$ cat config.mk
export PLATFORM = asap7
export DESIGN_NAME = bmem_arbiter
export DESIGN_NICKNAME = d
export VERILOG_FILES = /design/src/rtl/bmem_arb_pkg.sv /design/src/rtl/bmem_arbiter_arb_rr2.sv /design/src/rtl/bmem_arbiter.sv
export SDC_FILE = /design/constraint.sdc
export NUM_CORES = 1
export LEC_CHECK = 0
export ABC_CLOCK_PERIOD_IN_PS = 650
export BUFFER_PORTS_ARGS = -buffer_cell BUFx4_ASAP7_75t_R
export CORE_MARGIN = 2
export CORE_UTILIZATION = 36
export CORNER = TC
export CTS_CLUSTER_DIAMETER = 8
export DETAILED_ROUTE_END_ITERATION = 12
export HOLD_SLACK_MARGIN = 6.0
export SKIP_CTS_REPAIR_TIMING = 1
export SLEW_MARGIN = 0
export SYNTH_ARGS = -nofsm -noshare
export SYNTH_HDL_FRONTEND = slang
export SYNTH_SLANG_ARGS = --single-unit
$ cat constraint.sdc
# times in ps, capacitances in fF
create_clock -name clk -period 650 [get_ports clk]
set_input_delay 65 -clock clk [delete_from_list [all_inputs] [get_ports clk]]
set_output_delay 65 -clock clk [all_outputs]
set_load 3 [all_outputs]
$ cat src/rtl/bmem_arb_pkg.sv
// Shared types and default geometry for the bmem arbiter.
package bmem_arb_pkg;

    localparam int BURST_LEN_DEF = 4;
    localparam int BEAT_W_DEF    = 64;

    typedef enum logic [2:0] {
        IDLE       = 3'd0,
        RD_ISSUE   = 3'd1,
        RD_COLLECT = 3'd2,
        WR_BURST   = 3'd3,
        RESP       = 3'd4
    } arb_state_t;

    typedef enum logic {
        SEL_I = 1'b0,
        SEL_D = 1'b1
    } arb_sel_t;

    // Cache lines are 32 bytes; bmem always sees the line base address.
    function automatic logic [31:0] line_align(input logic [31:0] addr);
        return addr & ~32'h0000_001F;
    endfunction

endpackage

$ cat src/rtl/bmem_arbiter_arb_rr2.sv
// Two-way tie-break between instruction and data cache.
// BMEM_ARB_RR_EN defined: round-robin, last grantee loses a tie.
// BMEM_ARB_RR_EN undefined: data cache always wins a tie.
module arb_rr2
    import bmem_arb_pkg::*;
(
    input  logic     clk,
    input  logic     rst,
    input  logic     i_req,
    input  logic     d_req,
    input  logic     take,
    output logic     gnt_valid,
    output arb_sel_t gnt
);

    arb_sel_t last_q;

    assign gnt_valid = i_req | d_req;

    // Remember the most recent grantee; reset value makes the data cache win the first tie
    always_ff @(posedge clk or negedge rst) begin
        if (!rst) begin
            last_q <= SEL_I;
        end else if (take) begin
            last_q <= gnt;
        end
    end

`ifdef BMEM_ARB_RR_EN
    // Tie goes to whichever requester was not served last
    always_comb begin
        gnt = SEL_I;
        if (i_req && d_req) begin
            gnt = (last_q == SEL_D) ? SEL_I : SEL_D;
        end else if (d_req) begin
            gnt = SEL_D;
        end
    end
`else
    logic unused_last;
    assign unused_last = (last_q == SEL_D);

    // Fixed priority: data cache first
    always_comb begin
        gnt = SEL_I;
        if (d_req) begin
            gnt = SEL_D;
        end
    end
`endif

endmodule

$ cat src/rtl/bmem_arbiter.sv
// Shares one burst memory port between the instruction and data caches.
// One bmem transaction outstanding at a time; a full line is assembled or
// streamed out before the grantee is answered.
// Tie-break policy selected by BMEM_ARB_RR_EN (see arb_rr2).
//
// state      | meaning
// -----------+---------------------------------------------------------
// IDLE       | waiting for a request, grant + latch addr/wdata
// RD_ISSUE   | bmem_read held until bmem_ready handshake
// RD_COLLECT | gathering BURST_LEN beats tagged with the latched address
// WR_BURST   | streaming write beats, advancing on bmem_ready
// RESP       | one-cycle response pulse to the grantee
module bmem_arbiter
    import bmem_arb_pkg::*;
#(
    parameter int BURST_LEN = BURST_LEN_DEF,
    parameter int BEAT_W    = BEAT_W_DEF
) (
    input  logic                        clk,
    input  logic                        rst,
    input  logic                        i_req,
    input  logic [31:0]                 i_addr,
    output logic                        i_resp,
    output logic [BURST_LEN*BEAT_W-1:0] i_rdata,
    input  logic                        d_req,
    input  logic                        d_we,
    input  logic [31:0]                 d_addr,
    input  logic [BURST_LEN*BEAT_W-1:0] d_wdata,
    output logic                        d_resp,
    output logic [BURST_LEN*BEAT_W-1:0] d_rdata,
    output logic [31:0]                 bmem_addr,
    output logic                        bmem_read,
    output logic                        bmem_write,
    output logic [BEAT_W-1:0]           bmem_wdata,
    input  logic                        bmem_ready,
    input  logic [31:0]                 bmem_raddr,
    input  logic [BEAT_W-1:0]           bmem_rdata,
    input  logic                        bmem_rvalid,
    output logic                        err
);

    localparam int               CNT_W     = $clog2(BURST_LEN);
    localparam logic [CNT_W-1:0] LAST_BEAT = CNT_W'(BURST_LEN - 1);
    localparam logic [CNT_W-1:0] CNT_ONE   = CNT_W'(1);

    arb_state_t                  state;
    arb_sel_t                    sel_q;
    arb_sel_t                    gnt;
    logic                        gnt_valid;
    logic                        take;
    logic [31:0]                 addr_q;
    logic [CNT_W-1:0]            beat_cnt;
    logic [BEAT_W-1:0]           rbeats_q [BURST_LEN];
    logic [BEAT_W-1:0]           wbeats_q [BURST_LEN];
    logic [BURST_LEN*BEAT_W-1:0] line;
    logic                        raddr_match;

    assign take = (state == IDLE) && gnt_valid;

    arb_rr2 u_arb (
        .clk       (clk),
        .rst       (rst),
        .i_req     (i_req),
        .d_req     (d_req),
        .take      (take),
        .gnt_valid (gnt_valid),
        .gnt       (gnt)
    );

    assign raddr_match = (bmem_raddr == addr_q);

    // Sequence one transaction: grant, bmem handshake, beat transfer, response
    always_ff @(posedge clk or negedge rst) begin
        if (!rst) begin
            state    <= IDLE;
            sel_q    <= SEL_D;
            addr_q   <= '0;
            beat_cnt <= '0;
            for (int k = 0; k < BURST_LEN; k++) begin
                rbeats_q[k] <= '0;
                wbeats_q[k] <= '0;
            end
        end else begin
            case (state)
                IDLE: begin
                    if (gnt_valid) begin
                        sel_q    <= gnt;
                        addr_q   <= line_align((gnt == SEL_D) ? d_addr : i_addr);
                        beat_cnt <= '0;
                        if ((gnt == SEL_D) && d_we) begin
                            for (int k = 0; k < BURST_LEN; k++) begin
                                wbeats_q[k] <= d_wdata[k*BEAT_W +: BEAT_W];
                            end
                            state <= WR_BURST;
                        end else begin
                            state <= RD_ISSUE;
                        end
                    end
                end
                RD_ISSUE: begin
                    if (bmem_ready) begin
                        state <= RD_COLLECT;
                    end
                end
                RD_COLLECT: begin
                    if (bmem_rvalid && raddr_match) begin
                        rbeats_q[beat_cnt] <= bmem_rdata;
                        beat_cnt           <= beat_cnt + CNT_ONE;
                        if (beat_cnt == LAST_BEAT) begin
                            state <= RESP;
                        end
                    end
                end
                WR_BURST: begin
                    if (bmem_ready) begin
                        beat_cnt <= beat_cnt + CNT_ONE;
                        if (beat_cnt == LAST_BEAT) begin
                            state <= RESP;
                        end
                    end
                end
                RESP: begin
                    state <= IDLE;
                end
                default: begin
                    state <= IDLE;
                end
            endcase
        end
    end

    // Sticky error for beats that do not belong to the burst in flight; IDLE ignores leftovers
    always_ff @(posedge clk or negedge rst) begin
        if (!rst) begin
            err <= 1'b0;
        end else if (bmem_rvalid && (state != IDLE) &&
                     !((state == RD_COLLECT) && raddr_match)) begin
            err <= 1'b1;
        end
    end

    // Assemble the read line, beat 0 in the least significant position
    always_comb begin
        line = '0;
        for (int k = 0; k < BURST_LEN; k++) begin
            line[k*BEAT_W +: BEAT_W] = rbeats_q[k];
        end
    end

    assign i_rdata    = line;
    assign d_rdata    = line;
    assign i_resp     = (state == RESP) && (sel_q == SEL_I);
    assign d_resp     = (state == RESP) && (sel_q == SEL_D);
    assign bmem_addr  = addr_q;
    assign bmem_read  = (state == RD_ISSUE);
    assign bmem_write = (state == WR_BURST);
    assign bmem_wdata = (state == WR_BURST) ? wbeats_q[beat_cnt] : '0;

endmodule

; ---- Word level (Yosys, flattened, before mapping)
; Index checks and enable logic that the tools add are counted.
[word_totals]
inputBits = 423
regBits = 546
mem_count = 0
mem_bits_rw = 0
latch_bits = 0
elab_cells = 66
mem_bits_ro = 0
[classes]
n_mux = 20
bitwise_logic = 3
addsub = 1
n_mul = 0
n_shift = 0
n_reduce_logical = 17
div_mod_pow = 0
order_cmp = 2
n_eq_ne = 10
[ops]
columns = operator, n
row1 = $bwmux 256, 1
row2 = $mux 64, 4
row3 = $bmux 64 s2, 1
row4 = $demux 64 s2, 1
row5 = $eq 32x32->1, 1
row6 = $mux 32, 1
row7 = $mux 3, 5
row8 = $pmux 3 s4, 1
row9 = $logic_and 1x1->1, 8
row10 = $mux 2, 4
row11 = $reduce_and 4->1, 2
row12 = $eq 3x2->1 const B, 2
row13 = $pmux 2 s3, 1
row14 = $reduce_bool 3->1, 2
row15 = $ne 2x1->1 const B, 2
row16 = $ne 2x2->1 const B, 2
row17 = $reduce_and 2->1, 2
row18 = $eq 3x1->1 const B, 1
row19 = $eq 3x3->1 const B, 1
row20 = $ge 3x3->1 const B, 1
row21 = $logic_not 3->1, 1
row22 = $lt 3x1->1 const B, 1
row23 = $not 2->3, 1
row24 = $reduce_and 3->1, 1
row25 = 6 further kinds, 6

; ---- Longest topological paths before layout
; Gate-level depths: netlist (run 1).
[depth]
word_depth = 6
mapped_depth = 9
ltp_nobuf = 6

; ---- Cells and area by module
; A second synthesis (run 1) with hierarchy kept.
[unflattened]
cells_unflattened = 2949
hier_area_um2 = 409.290
[by_module_without_submodules]
columns = module, instances, seq_area_each_um2, area_each_um2, cells_per_inst
row1 = bmem_arbiter, 1, 206.978, 409.042, 2947
row2 = arb_rr2, 1, 0.000, 0.248, 2

; ---- Worst setup path after synthesis (run 1)
; OpenSTA, ideal clock, no wires.
[synth_timing]
kind = reg2reg
from = register addr_q[6] (netlist: bmem_addr[6])
to = register rbeats_q (netlist bit d_rdata[199])
setup_ps = 18.8
n_path_buf = 2
stages_incl_launch_ff = 9
slack_ps = 277.3
arrival_time_ps = 353.9
cell_sequence = DFFASRHQNx1 AO22x1 OR5x1 OR5x1 OR5x1 BUFx3 BUFx6f NAND2x1 OA21x2
[synth_via]
elab_chain_cells = 3
[synth_lines]
columns = element, line
row1 = start: declaration, bmem_arbiter.sv:51  ; logic [31:0] addr_q;
row2 = start signal: assignment, bmem_arbiter.sv:88  ; addr_q <= line_align((gnt == SEL_D) ? d_addr : i_addr);
row3 = $eq 32x32->1, bmem_arbiter.sv:70  ; assign raddr_match = (bmem_raddr == addr_q);
row4 = $logic_and 1x1->1, bmem_arbiter.sv:106  ; if (bmem_rvalid && raddr_match) begin
row5 = $reduce_and 2->1 (no source line), --
row6 = end signal: indexed assignment, bmem_arbiter.sv:107  ; rbeats_q[beat_cnt] <= bmem_rdata;
row7 = end: declaration, bmem_arbiter.sv:53  ; logic [BEAT_W-1:0] rbeats_q [BURST_LEN];
; No other way between the ends.
; A chain may end at the register's enable or synchronous reset.

; ---- Final worst setup path (run 1)
[layout_timing]
from = register beat_cnt[1]
to = output port bmem_wdata[27]
[layout_via]
elab_chain_cells = 5
[layout_lines]
columns = element, line
row1 = start: declaration, bmem_arbiter.sv:52  ; logic [CNT_W-1:0] beat_cnt;
row2 = start signal: assignment, bmem_arbiter.sv:108  ; beat_cnt <= beat_cnt + CNT_ONE;
row3 = start signal: assignment, bmem_arbiter.sv:116  ; beat_cnt <= beat_cnt + CNT_ONE;
row4 = $not 2->3 (not written as such), bmem_arbiter.sv:157  ; assign bmem_wdata = (state == WR_BURST) ? wbeats_q[beat_cnt] : '0;
row5 = $bmux 64 s2, bmem_arbiter.sv:157
row6 = $mux 64 (not written as such) (2 in series), bmem_arbiter.sv:157
row7 = $mux 64, bmem_arbiter.sv:157
row8 = end: declaration, bmem_arbiter.sv:34  ; output logic [BEAT_W-1:0] bmem_wdata,
; No other way between the ends. The select of a mux whose other input is x is not followed.

==> results of run 1 <==
path summary, 6_finish.rpt:
| path | depth (start not counted) | end |
|---|---|---|
| setup / recovery | 5 | bmem_wdata[27] |
| hold / removal | 3 | wbeats_q[223] |
| setup reg to reg | 7 | d_rdata[52] |
| hold reg to reg | 1 | bmem_addr[30] |
| max in group asynchronous | 5 | d_rdata[202] |
| min in group asynchronous | 4 | wbeats_q[140] |
worst reg2reg max path, stage by stage (launching register included):
cell and delay [ps]:
DFFASRHQNx1 77, AO22x1 37, OR5x1 53, OR5x1 61, OR5x1 116, BUFx3 85, NAND2x1 29, OA21x2 24
through the flow:
| step | hold WS (ps) | utilization (%) |
|---|---|---|
| after floorplan | 38.3 | - |
| after global placement | 63.3 | 46.3 |
| after detailed placement | 64.1 | 46.3 |
| after CTS | -40.5 | 48.0 |
| after global routing | 5.38 | 51.4 |
| final | 13.1 | 51.4 |
cells by family (layout without fill, tap and decap cells):
logic type                count (synthesis)  in the layout  synth area share [%]
xor gates and xnor gates                 14             14                 0.553
and+or+nand+nor                         722            722                  15.7
DFF                                     546            546                  51.0
buffers and inverters                   890           2134                  13.3
AOI/OAI and AO/OA                       783            783                  19.5
other                                     2            551                0.0215
registers in the layout, indices dropped and copies added (netlist names):
signal / cells
d_rdata: 256
wbeats_q: 256
bmem_addr: 27
state: 3
beat_cnt: 2
err: 1
sel_q: 1
area by class of cell:
| class | instances | area, µm² | share of cell area [%] |
|---|---|---|---|
| repair buffers | 1603 | 149 | 26.0 |
| clock buffers | 56 | 15.2 | 2.65 |
| clock inverters | 24 | 3.79 | 0.662 |
| multi-input cells | 1519 | 145 | 25.3 |
| flip-flops and latches | 546 | 207 | 36.1 |
| tie cells | 551 | 24.1 | 4.21 |
| inverters | 451 | 19.7 | 3.45 |
| well taps | 308 | 8.98 | 1.57 |
where the power goes:
group / total, µW / switching (µW) / leakage (µW) / internal, µW
sequential: 830 / 17.0 / 0.105 / 813
clock: 948 / 433 / 0.0273 / 515
combinational: 451 / 236 / 0.471 / 214
cell usage in the layout, fill, tap and decap left out, drive strengths merged, types with 3 or more instances in the layout:
master and n:
CKINVDC 5, OAI22 3, NOR2 134, OR3 5, OR5 9, BUF 1659, AND3 9, TIEHI 546
OA211 157, DFFASRHQN 546, TIELO 5, NAND2 417, OR4 8, OA21 323, INV 470, AND4 4
AOI21 30, AND2 133, AO21 262, XNOR2 12
metal layers:
| metal | up-vias | global-route usage, % | part of all wire (%) |
|---|---|---|---|
| M3 | 2452 | 19.9 | 44 |
| M6 | 0 | 0 | 0.093 |
| M1 | 11997 | - | - |
| M2 | 18452 | 23.3 | 34 |
| M5 | 6 | 4.06 | 5.7 |
| M7 | - | 0 | 0 |
| M4 | 545 | 7.63 | 16 |
==> results.sh, run 1 <==
export IMPL_skew_ps=11.7
export IMPL_cts_buffers=44
export IMPL_drt_first_pass_iters=4
export IMPL_required_ps=585
export IMPL_startpoint="beat_cnt[1]"
export IMPL_hpwl_mm=10.7
export IMPL_leakage_uw=0.602
export IMPL_avgRoutedWirePerCell_um=2.76
export IMPL_dpl_cell_count=4446
export IMPL_async_flop_share_pct=100
export IMPL_grt_overflow_total=0
export IMPL_grt_max_degree=157
export IMPL_timing_final_ws_setup_ps=113
export IMPL_period_minus_slack_ps=537
export IMPL_fp_row_count=123
export IMPL_vias_per_cell=6.61
export IMPL_power_density_nw_per_um2=3890
export IMPL_cts_buffer_depth=3
export IMPL_drv_slew=0
export IMPL_place_gp_congestion=0.589
export IMPL_diodes=0
export IMPL_syn_to_final_growth_pct=41.0
export IMPL_die_height_um=37.6
export IMPL_regToRegStartpoint="bmem_addr[6]"
export IMPL_status="finished, final reports clean"
export IMPL_synth_seq_area_share_pct=51.0
export IMPL_vdd_drop_max_v=0.00252
export IMPL_die_x_um=37.6
export IMPL_clkLatencyLatePin_ps=104
export IMPL_crit_path_max_fanout=41
export IMPL_placed_cell_area_um2=515
export IMPL_finalInstanceArea_um2=573
export IMPL_ios=1036
export IMPL_path_clk_slew_ps=14
export IMPL_synth_seq_cells=546
export IMPL_rsz0062_at_grt="no"
export IMPL_grt_pass1_vias=26931
export IMPL_vias=33452
export IMPL_critPathTopFamily="flip-flops"
export IMPL_cts_root_buf="BUFx8"
export IMPL_hp_start="d_wdata[31]"
export IMPL_reg2reg_slack_ps=145
export IMPL_portBuffers=1020
export IMPL_route_m4_wl_mm=2.20
export IMPL_synth_avg_cell_area_um2=0.137
export IMPL_hp_class="in -> reg"
export IMPL_synthTopCellsByCount="546 x DFFASRHQNx1, 451 x INVx1, 417 x NAND2x1, 386 x BUFx2, 323 x OA21x2"
export IMPL_m2_length_mm=4.82
export IMPL_cts_tree="built"
export IMPL_cp_slowest_cell="DFFASRHQNx1"
export IMPL_place_ws_ps=133
export IMPL_initial_core_util_pct=36.5
export IMPL_finalWirelength_mm=14.0
export IMPL_total_power_uw=2230
export IMPL_die_area_um2=1410
export IMPL_yosysMostFrequentCell="DFFASRHQNx1"
export IMPL_synth_area_um2=406
export IMPL_synth_top_area_share_pct=51.0
export IMPL_finalCritPeriodShare_pct=82.7
export IMPL_dr_first_iter_drc_count=833
export IMPL_grt_use_total_pct=11.0
export IMPL_m3WireLength_mm=6.14
export IMPL_hold_viol_final=0
export IMPL_fmax_mhz=1860
export IMPL_cp_cell_sequence="INVx2 > BUFx3 > OA211x2 > OA21x2 > BUFx4"
export IMPL_grt_pass1_wl_mm=18.8
export IMPL_stdcell_count=5058
export IMPL_yosys_area_top_type="DFFASRHQNx1"
export IMPL_synthCells=2957
export IMPL_setup_tns_ps=0
export IMPL_slew_headroom_pct=0.0301
export IMPL_cp_arrival_ps=472
export IMPL_h_tree_depth=2
export IMPL_drc=0
export IMPL_worstMarginPinSlew_ps=320
export IMPL_critPathBufInv=3
export IMPL_startpoint_type="flop"
export IMPL_critPathKind="reg -> out"
export IMPL_end_kind="output port"
export IMPL_cts_sinks=546
export IMPL_core_um2=1110
export IMPL_setup_viol=0
export IMPL_max_cap_violations=0
export IMPL_ant_nets=0
export IMPL_ys_warn_count=1
export IMPL_drive_gt1_share_pct=48.7
export IMPL_critical_path_max_stage_delay_ps=139
export IMPL_synth_area_top_cells="DFFASRHQNx1 51%, NAND2x1 9.0%, OA21x2 8.1%"
export IMPL_synthFlopType="DFFASRHQNx1"
export IMPL_fillers=5962
export IMPL_ys_types=30
export IMPL_final_nets=5139
(Power assumes the default switching activity.)
==> run 2, diff against run 1 <==
--- a/config.mk
+++ b/config.mk
@@ -5,7 +5,7 @@
 export SDC_FILE = /design/constraint.sdc
 export NUM_CORES = 1
 export LEC_CHECK = 0
-export ABC_CLOCK_PERIOD_IN_PS = 650
+export ABC_CLOCK_PERIOD_IN_PS = 480
 export BUFFER_PORTS_ARGS = -buffer_cell BUFx4_ASAP7_75t_R
 export CORE_MARGIN = 2
 export CORE_UTILIZATION = 36
==> constraint.sdc (replaced) <==
# times in ps, capacitances in fF
create_clock -name clk -period 480 [get_ports clk]
set_input_delay 48 -clock clk [delete_from_list [all_inputs] [get_ports clk]]
set_output_delay 48 -clock clk [all_outputs]
set_load 3 [all_outputs]
==> run 2 against run 1 <==
  * Wire length rose by 2.3%
  * Die area did not move
  * Power rose by 40%
  * Flip-flop and latch count did not move
==> results.sh, run 2 (same netlist as run 1, synthesis figures left out) <==
export IMPL_status="finished, final reports clean"
export IMPL_placed_cell_area_um2=516
export IMPL_grtUsagem2_pct=23.2
export IMPL_holdWs_ps=12.5
export IMPL_hp_start="d_addr[13]"
export IMPL_power_frac_seq_pct=35.7
export IMPL_diodes=0
export IMPL_rr_worst_depth=7
export IMPL_hold_viol_final=0
export IMPL_hp_class="in -> reg"
export IMPL_h_tree_depth=2
export IMPL_hold_path_end="bmem_addr[13]"
export IMPL_required_ps=558
export IMPL_worstMarginPinSlew_ps=200
export IMPL_core_um2=1110
export IMPL_grt_pass1_wl_mm=18.8
export IMPL_rr_endpoint="d_rdata[221]"
export IMPL_drt_first_pass_iters=4
export IMPL_drive_gt1_share_pct=52.3
export IMPL_cp_arrival_ps=530
export IMPL_switchingPower_uw=969
export IMPL_reg2reg_slack_ps=27
export IMPL_slew_headroom_pct=37.6
export IMPL_cts_sinks=546
export IMPL_vias_per_cell=6.50
export IMPL_skew_ps=10.3
export IMPL_drc=0
export IMPL_leakage_uw=0.641
export IMPL_p_int_uw=2150
export IMPL_fp_row_count=123
export IMPL_switching_share_pct=31.1
export IMPL_end_kind="flop"
export IMPL_clkLatencyLatePin_ps=102
export IMPL_power_density_nw_per_um2=5190
export IMPL_place_gp_congestion=0.583
export IMPL_die_x_um=37.6
export IMPL_fmax_mhz=2210
export IMPL_die_height_um=37.6
export IMPL_clkPwrFrac_pct=42.5
export IMPL_die_area_um2=1410
export IMPL_grt_overflow_total=0
export IMPL_hold_depth=5
export IMPL_cts_root_buf="BUFx8"
export IMPL_cts_buffer_depth=3
export IMPL_syn_to_final_growth_pct=47.9
export IMPL_critPathKind="reg -> reg"
export IMPL_regToRegStartpoint="bmem_addr[10]"
export IMPL_cts_buffers=45
export IMPL_finalWirelength_mm=14.3
export IMPL_setup_tns_ps=0
export IMPL_finalCritPeriodShare_pct=94.3
export IMPL_top_usage_layer="M2"
export IMPL_path_clk_slew_ps=14
export IMPL_setup_viol=0
export IMPL_stdcell_count=5418
export IMPL_period_minus_slack_ps=453
export IMPL_use_m4_pct=7.86
export IMPL_startpoint_type="flop"
export IMPL_avgRoutedWirePerCell_um=2.64
export IMPL_ant_nets=0
export IMPL_finalInstanceArea_um2=601
export IMPL_ios=1036
export IMPL_total_power_uw=3120
export IMPL_grt_use_total_pct=11.1
export IMPL_vias=35220
export IMPL_rsz0062_at_grt="no"
export IMPL_grt_max_degree=113
export IMPL_initial_core_util_pct=36.5
export IMPL_m3_usage_pct=19.8
export IMPL_final_cell_mix="1,019 x BUFx4, 869 x BUFx2, 546 x DFFASRHQNx1, 546 x TIEHIx1, 450 x INVx1"
export IMPL_final_nets=5496
export IMPL_grt_pass1_vias=27390
export IMPL_final_common_cell="BUFx4"
export IMPL_dpl_cell_count=4461
export IMPL_pwr_share_comb_pct=21.8
export IMPL_max_cap_violations=0
export IMPL_drv_slew=0
export IMPL_portBuffers=1020
export IMPL_vdd_drop_max_v=0.00316
export IMPL_hpwl_mm=10.8
export IMPL_crit_path_max_fanout=24
export IMPL_cts_tree="built"
export IMPL_dr_first_iter_drc_count=834
## run 2: worst max-delay path by stage
stage | startpoint | to | slack [ps] | cells past startpoint
2_1_floorplan | bmem_addr[6] | d_rdata[199] | 107 | 8
6_report | bmem_addr[10] | d_rdata[221] | 27 | 7
3_3_place_gp | bmem_raddr[3] | d_rdata[225] | 34 | 8
4_1_cts | bmem_addr[6] | d_rdata[221] | 20 | 7
5_1_grt | beat_cnt[0] | bmem_wdata[22] | 6 | 5
3_5_place_dp | bmem_addr[6] | d_rdata[221] | 30 | 7
## run 2: metrics by stage
| step | setup slack (ps) | utilization, % |
|---|---|---|
| 2_1_floorplan | 107 | - |
| 3_3_place_gp | 34.3 | 46.4 |
| 3_5_place_dp | 30.5 | 46.4 |
| 4_1_cts | 19.8 | 48.2 |
| 5_1_grt | 5.99 | 53.9 |
| 6_report | 27.2 | 53.9 |
## run 2: final cells by class
type | count | area (µm²)
Inverter | 451 | 19.7
Clock buffer | 52 | 15.2
Clock inverter | 32 | 5.02
Timing Repair Buffer | 1959 | 175
Fill cell | 5917 | 513
Tie cell | 551 | 24.1
Sequential cell | 546 | 207
Tap cell | 308 | 8.98
Multi-Input combinational cell | 1519 | 145
## run 2: layer usage
layer	vias to the layer above	wire [µm]	share of wire (%)
M1	12714	-	-
M2	19213	4760	33
M3	2690	6370	45
M4	589	2370	17
M5	14	775	5.4
M6	0	2	0.014
M7	-	0	0
## run 2: power by group through the flow
stage	sequential (µW)	clock, µW	combinational (µW)
floorplan	1140	0	367
global placement	1140	0	536
detailed placement	1140	0	538
CTS	1120	1340	538
global route	1110	1380	716
finish	1110	1320	681
## run 2: worst max-delay path, cell delays in order (launching register included)
cell and delay, ps:
DFFASRHQNx1 71, XNOR2x2 42, OR4x1 41, OR4x1 60, OR5x1 85, BUFx3 57, NAND2x1 25, OA21x2 25
==> run 3, diff against run 2 <==
--- a/config.mk
+++ b/config.mk
@@ -13,6 +13,7 @@
 export CTS_CLUSTER_DIAMETER = 8
 export DETAILED_ROUTE_END_ITERATION = 12
 export HOLD_SLACK_MARGIN = 6.0
+export RECOVER_POWER = 50
 export SKIP_CTS_REPAIR_TIMING = 1
 export SLEW_MARGIN = 0
 export SYNTH_ARGS = -nofsm -noshare
==> run 3 against run 2 <==
  * The run now ends with max-capacitance violations, max-slew violations unresolved
  * Die area did not move
  * Hold slack about the same
  * Via count barely moved
  * Maximum frequency down 1.2%
  * Clock skew about the same
  * Register-to-register slack is essentially flat
  * Non-clock buffer count unchanged
  * Flip-flop and latch count is the same
==> results.sh, run 3 (same netlist as run 1, synthesis figures left out) <==
export IMPL_status="finished, violations left"
export IMPL_violations="max-capacitance violations, max-slew violations"
export IMPL_max_cap_violations=1
export IMPL_placed_cell_area_um2=516
export IMPL_avgRoutedWirePerCell_um=2.64
export IMPL_cp_slowest_cell="OA211x2"
export IMPL_die_height_um=37.6
export IMPL_critPathBufInv=3
export IMPL_die_area_um2=1410
export IMPL_cts_root_buf="BUFx8"
export IMPL_core_um2=1110
export IMPL_m3_usage_pct=19.8
export IMPL_vdd_drop_max_v=0.00316
export IMPL_grt_pass1_wl_mm=18.8
export IMPL_critPathTopFamily="compound AO/OA/AOI/OAI gates"
export IMPL_final_cell_mix="1,019 x BUFx4, 883 x BUFx2, 546 x DFFASRHQNx1, 546 x TIEHIx1, 450 x INVx1"
export IMPL_initial_core_util_pct=36.5
export IMPL_drv_slew=101
export IMPL_final_nets=5496
export IMPL_ant_nets=0
export IMPL_setup_viol=0
export IMPL_place_gp_congestion=0.583
export IMPL_grt_use_total_pct=11.1
export IMPL_worstMarginPinSlew_ps=474
export IMPL_diodes=0
export IMPL_cp_cell_sequence="BUFx3 > BUFx10 > OA211x2 > OA21x2 > BUFx4"
export IMPL_required_ps=432
export IMPL_critPathKind="reg -> out"
export IMPL_drive_gt1_share_pct=52.3
export IMPL_finalWirelength_mm=14.3
export IMPL_cts_sinks=546
export IMPL_cp_arrival_ps=410
export IMPL_hpwl_mm=10.8
export IMPL_grtUsagem2_pct=23.2
export IMPL_fmax_mhz=2180
export IMPL_finalInstanceArea_um2=600
export IMPL_top_usage_layer="M2"
export IMPL_place_ws_ps=30.5
export IMPL_final_common_cell="BUFx4"
export IMPL_dr_first_iter_drc_count=854
export IMPL_slew_headroom_pct=-48.0
export IMPL_fillers=5923
export IMPL_fp_row_count=123
export IMPL_syn_to_final_growth_pct=47.7
export IMPL_skew_ps=10.3
export IMPL_cts_tree="built"
export IMPL_critical_path_max_stage_delay_ps=72
export IMPL_crit_path_max_fanout=92
export IMPL_die_x_um=37.6
export IMPL_grt_pass1_vias=27390
export IMPL_vias_per_cell=6.50
export IMPL_startpoint_type="flop"
export IMPL_drt_first_pass_iters=4
export IMPL_path_clk_slew_ps=15
export IMPL_cts_buffers=45
export IMPL_period_minus_slack_ps=458
export IMPL_grt_overflow_total=0
export IMPL_ios=1036
export IMPL_grt_max_degree=113
export IMPL_vias=35207
export IMPL_end_kind="output port"
export IMPL_h_tree_depth=2
export IMPL_rsz0062_at_grt="no"
export IMPL_drc=0
export IMPL_portBuffers=1020
export IMPL_power_density_nw_per_um2=5200
export IMPL_hold_viol_final=0
export IMPL_setup_tns_ps=0
export IMPL_cts_buffer_depth=3
export IMPL_leakage_uw=0.640
export IMPL_clkLatencyLatePin_ps=102
export IMPL_finalCritPeriodShare_pct=95.4
export IMPL_timing_final_ws_setup_ps=21.9
export IMPL_use_m4_pct=7.86
export IMPL_hp_class="in -> reg"
[run 3: report_power, final]
part	internal [µW]	switching, µW	leakage, µW	total (µW)
sequential	1100	14.4	0.105	1120
combinational	335	344	0.506	679
clock	713	612	0.0286	1330
total	2150	970	0.640	3120
[run 3: worst register-to-register path, stage by stage (launching register included)]
cell and delay, ps:
DFFASRHQNx1 71, XNOR2x2 43, OR4x1 41, OR4x1 61, OR5x1 88, BUFx3 61, NAND2x1 39, OA21x2 25
[run 3: per-stage QoR]
stage          std cells  total power, µW  utilization [%]  hold WS, ps
3_5_place_dp        4461             1680             46.4         63.3
6_report            5418             3120             53.9         12.5
5_1_grt             5418             3210             53.9         5.84
4_1_cts             4545             2990             48.2        -54.5
3_3_place_gp        4461             1680             46.4         61.5
2_1_floorplan       3506             1510                -         21.3
[run 3: cell type report]
class | instances | area [µm²] | area share, %
sequential | 546 | 207 | 34.5
timing repair buffer | 1959 | 175 | 29.1
multi-input combinational | 1519 | 145 | 24.2
tie | 551 | 24.1 | 4.02
inverter | 451 | 19.7 | 3.29
clock buffer | 52 | 15.2 | 2.53
tap | 308 | 8.98 | 1.50
clock inverter | 32 | 5.02 | 0.836
[run 3: worst paths after layout]
check                               from            end  slack, ps  cells after the start
min in group asynchronous            rst          sel_q         56                      5
max in group asynchronous            rst   wbeats_q[63]        216                      5
hold reg to reg            bmem_addr[25]  bmem_addr[25]         69                      1
setup reg to reg           bmem_addr[10]   d_rdata[221]         28                      7
setup / recovery             beat_cnt[0]  bmem_wdata[3]         22                      5
hold / removal                d_addr[13]  bmem_addr[13]         12                      5
[run 3: layer usage]
metal	wire length [µm]	part of all wire, %
M3	6400	45
M4	2340	16
M5	775	5.4
M7	0	0
M6	0	0
M2	4790	33
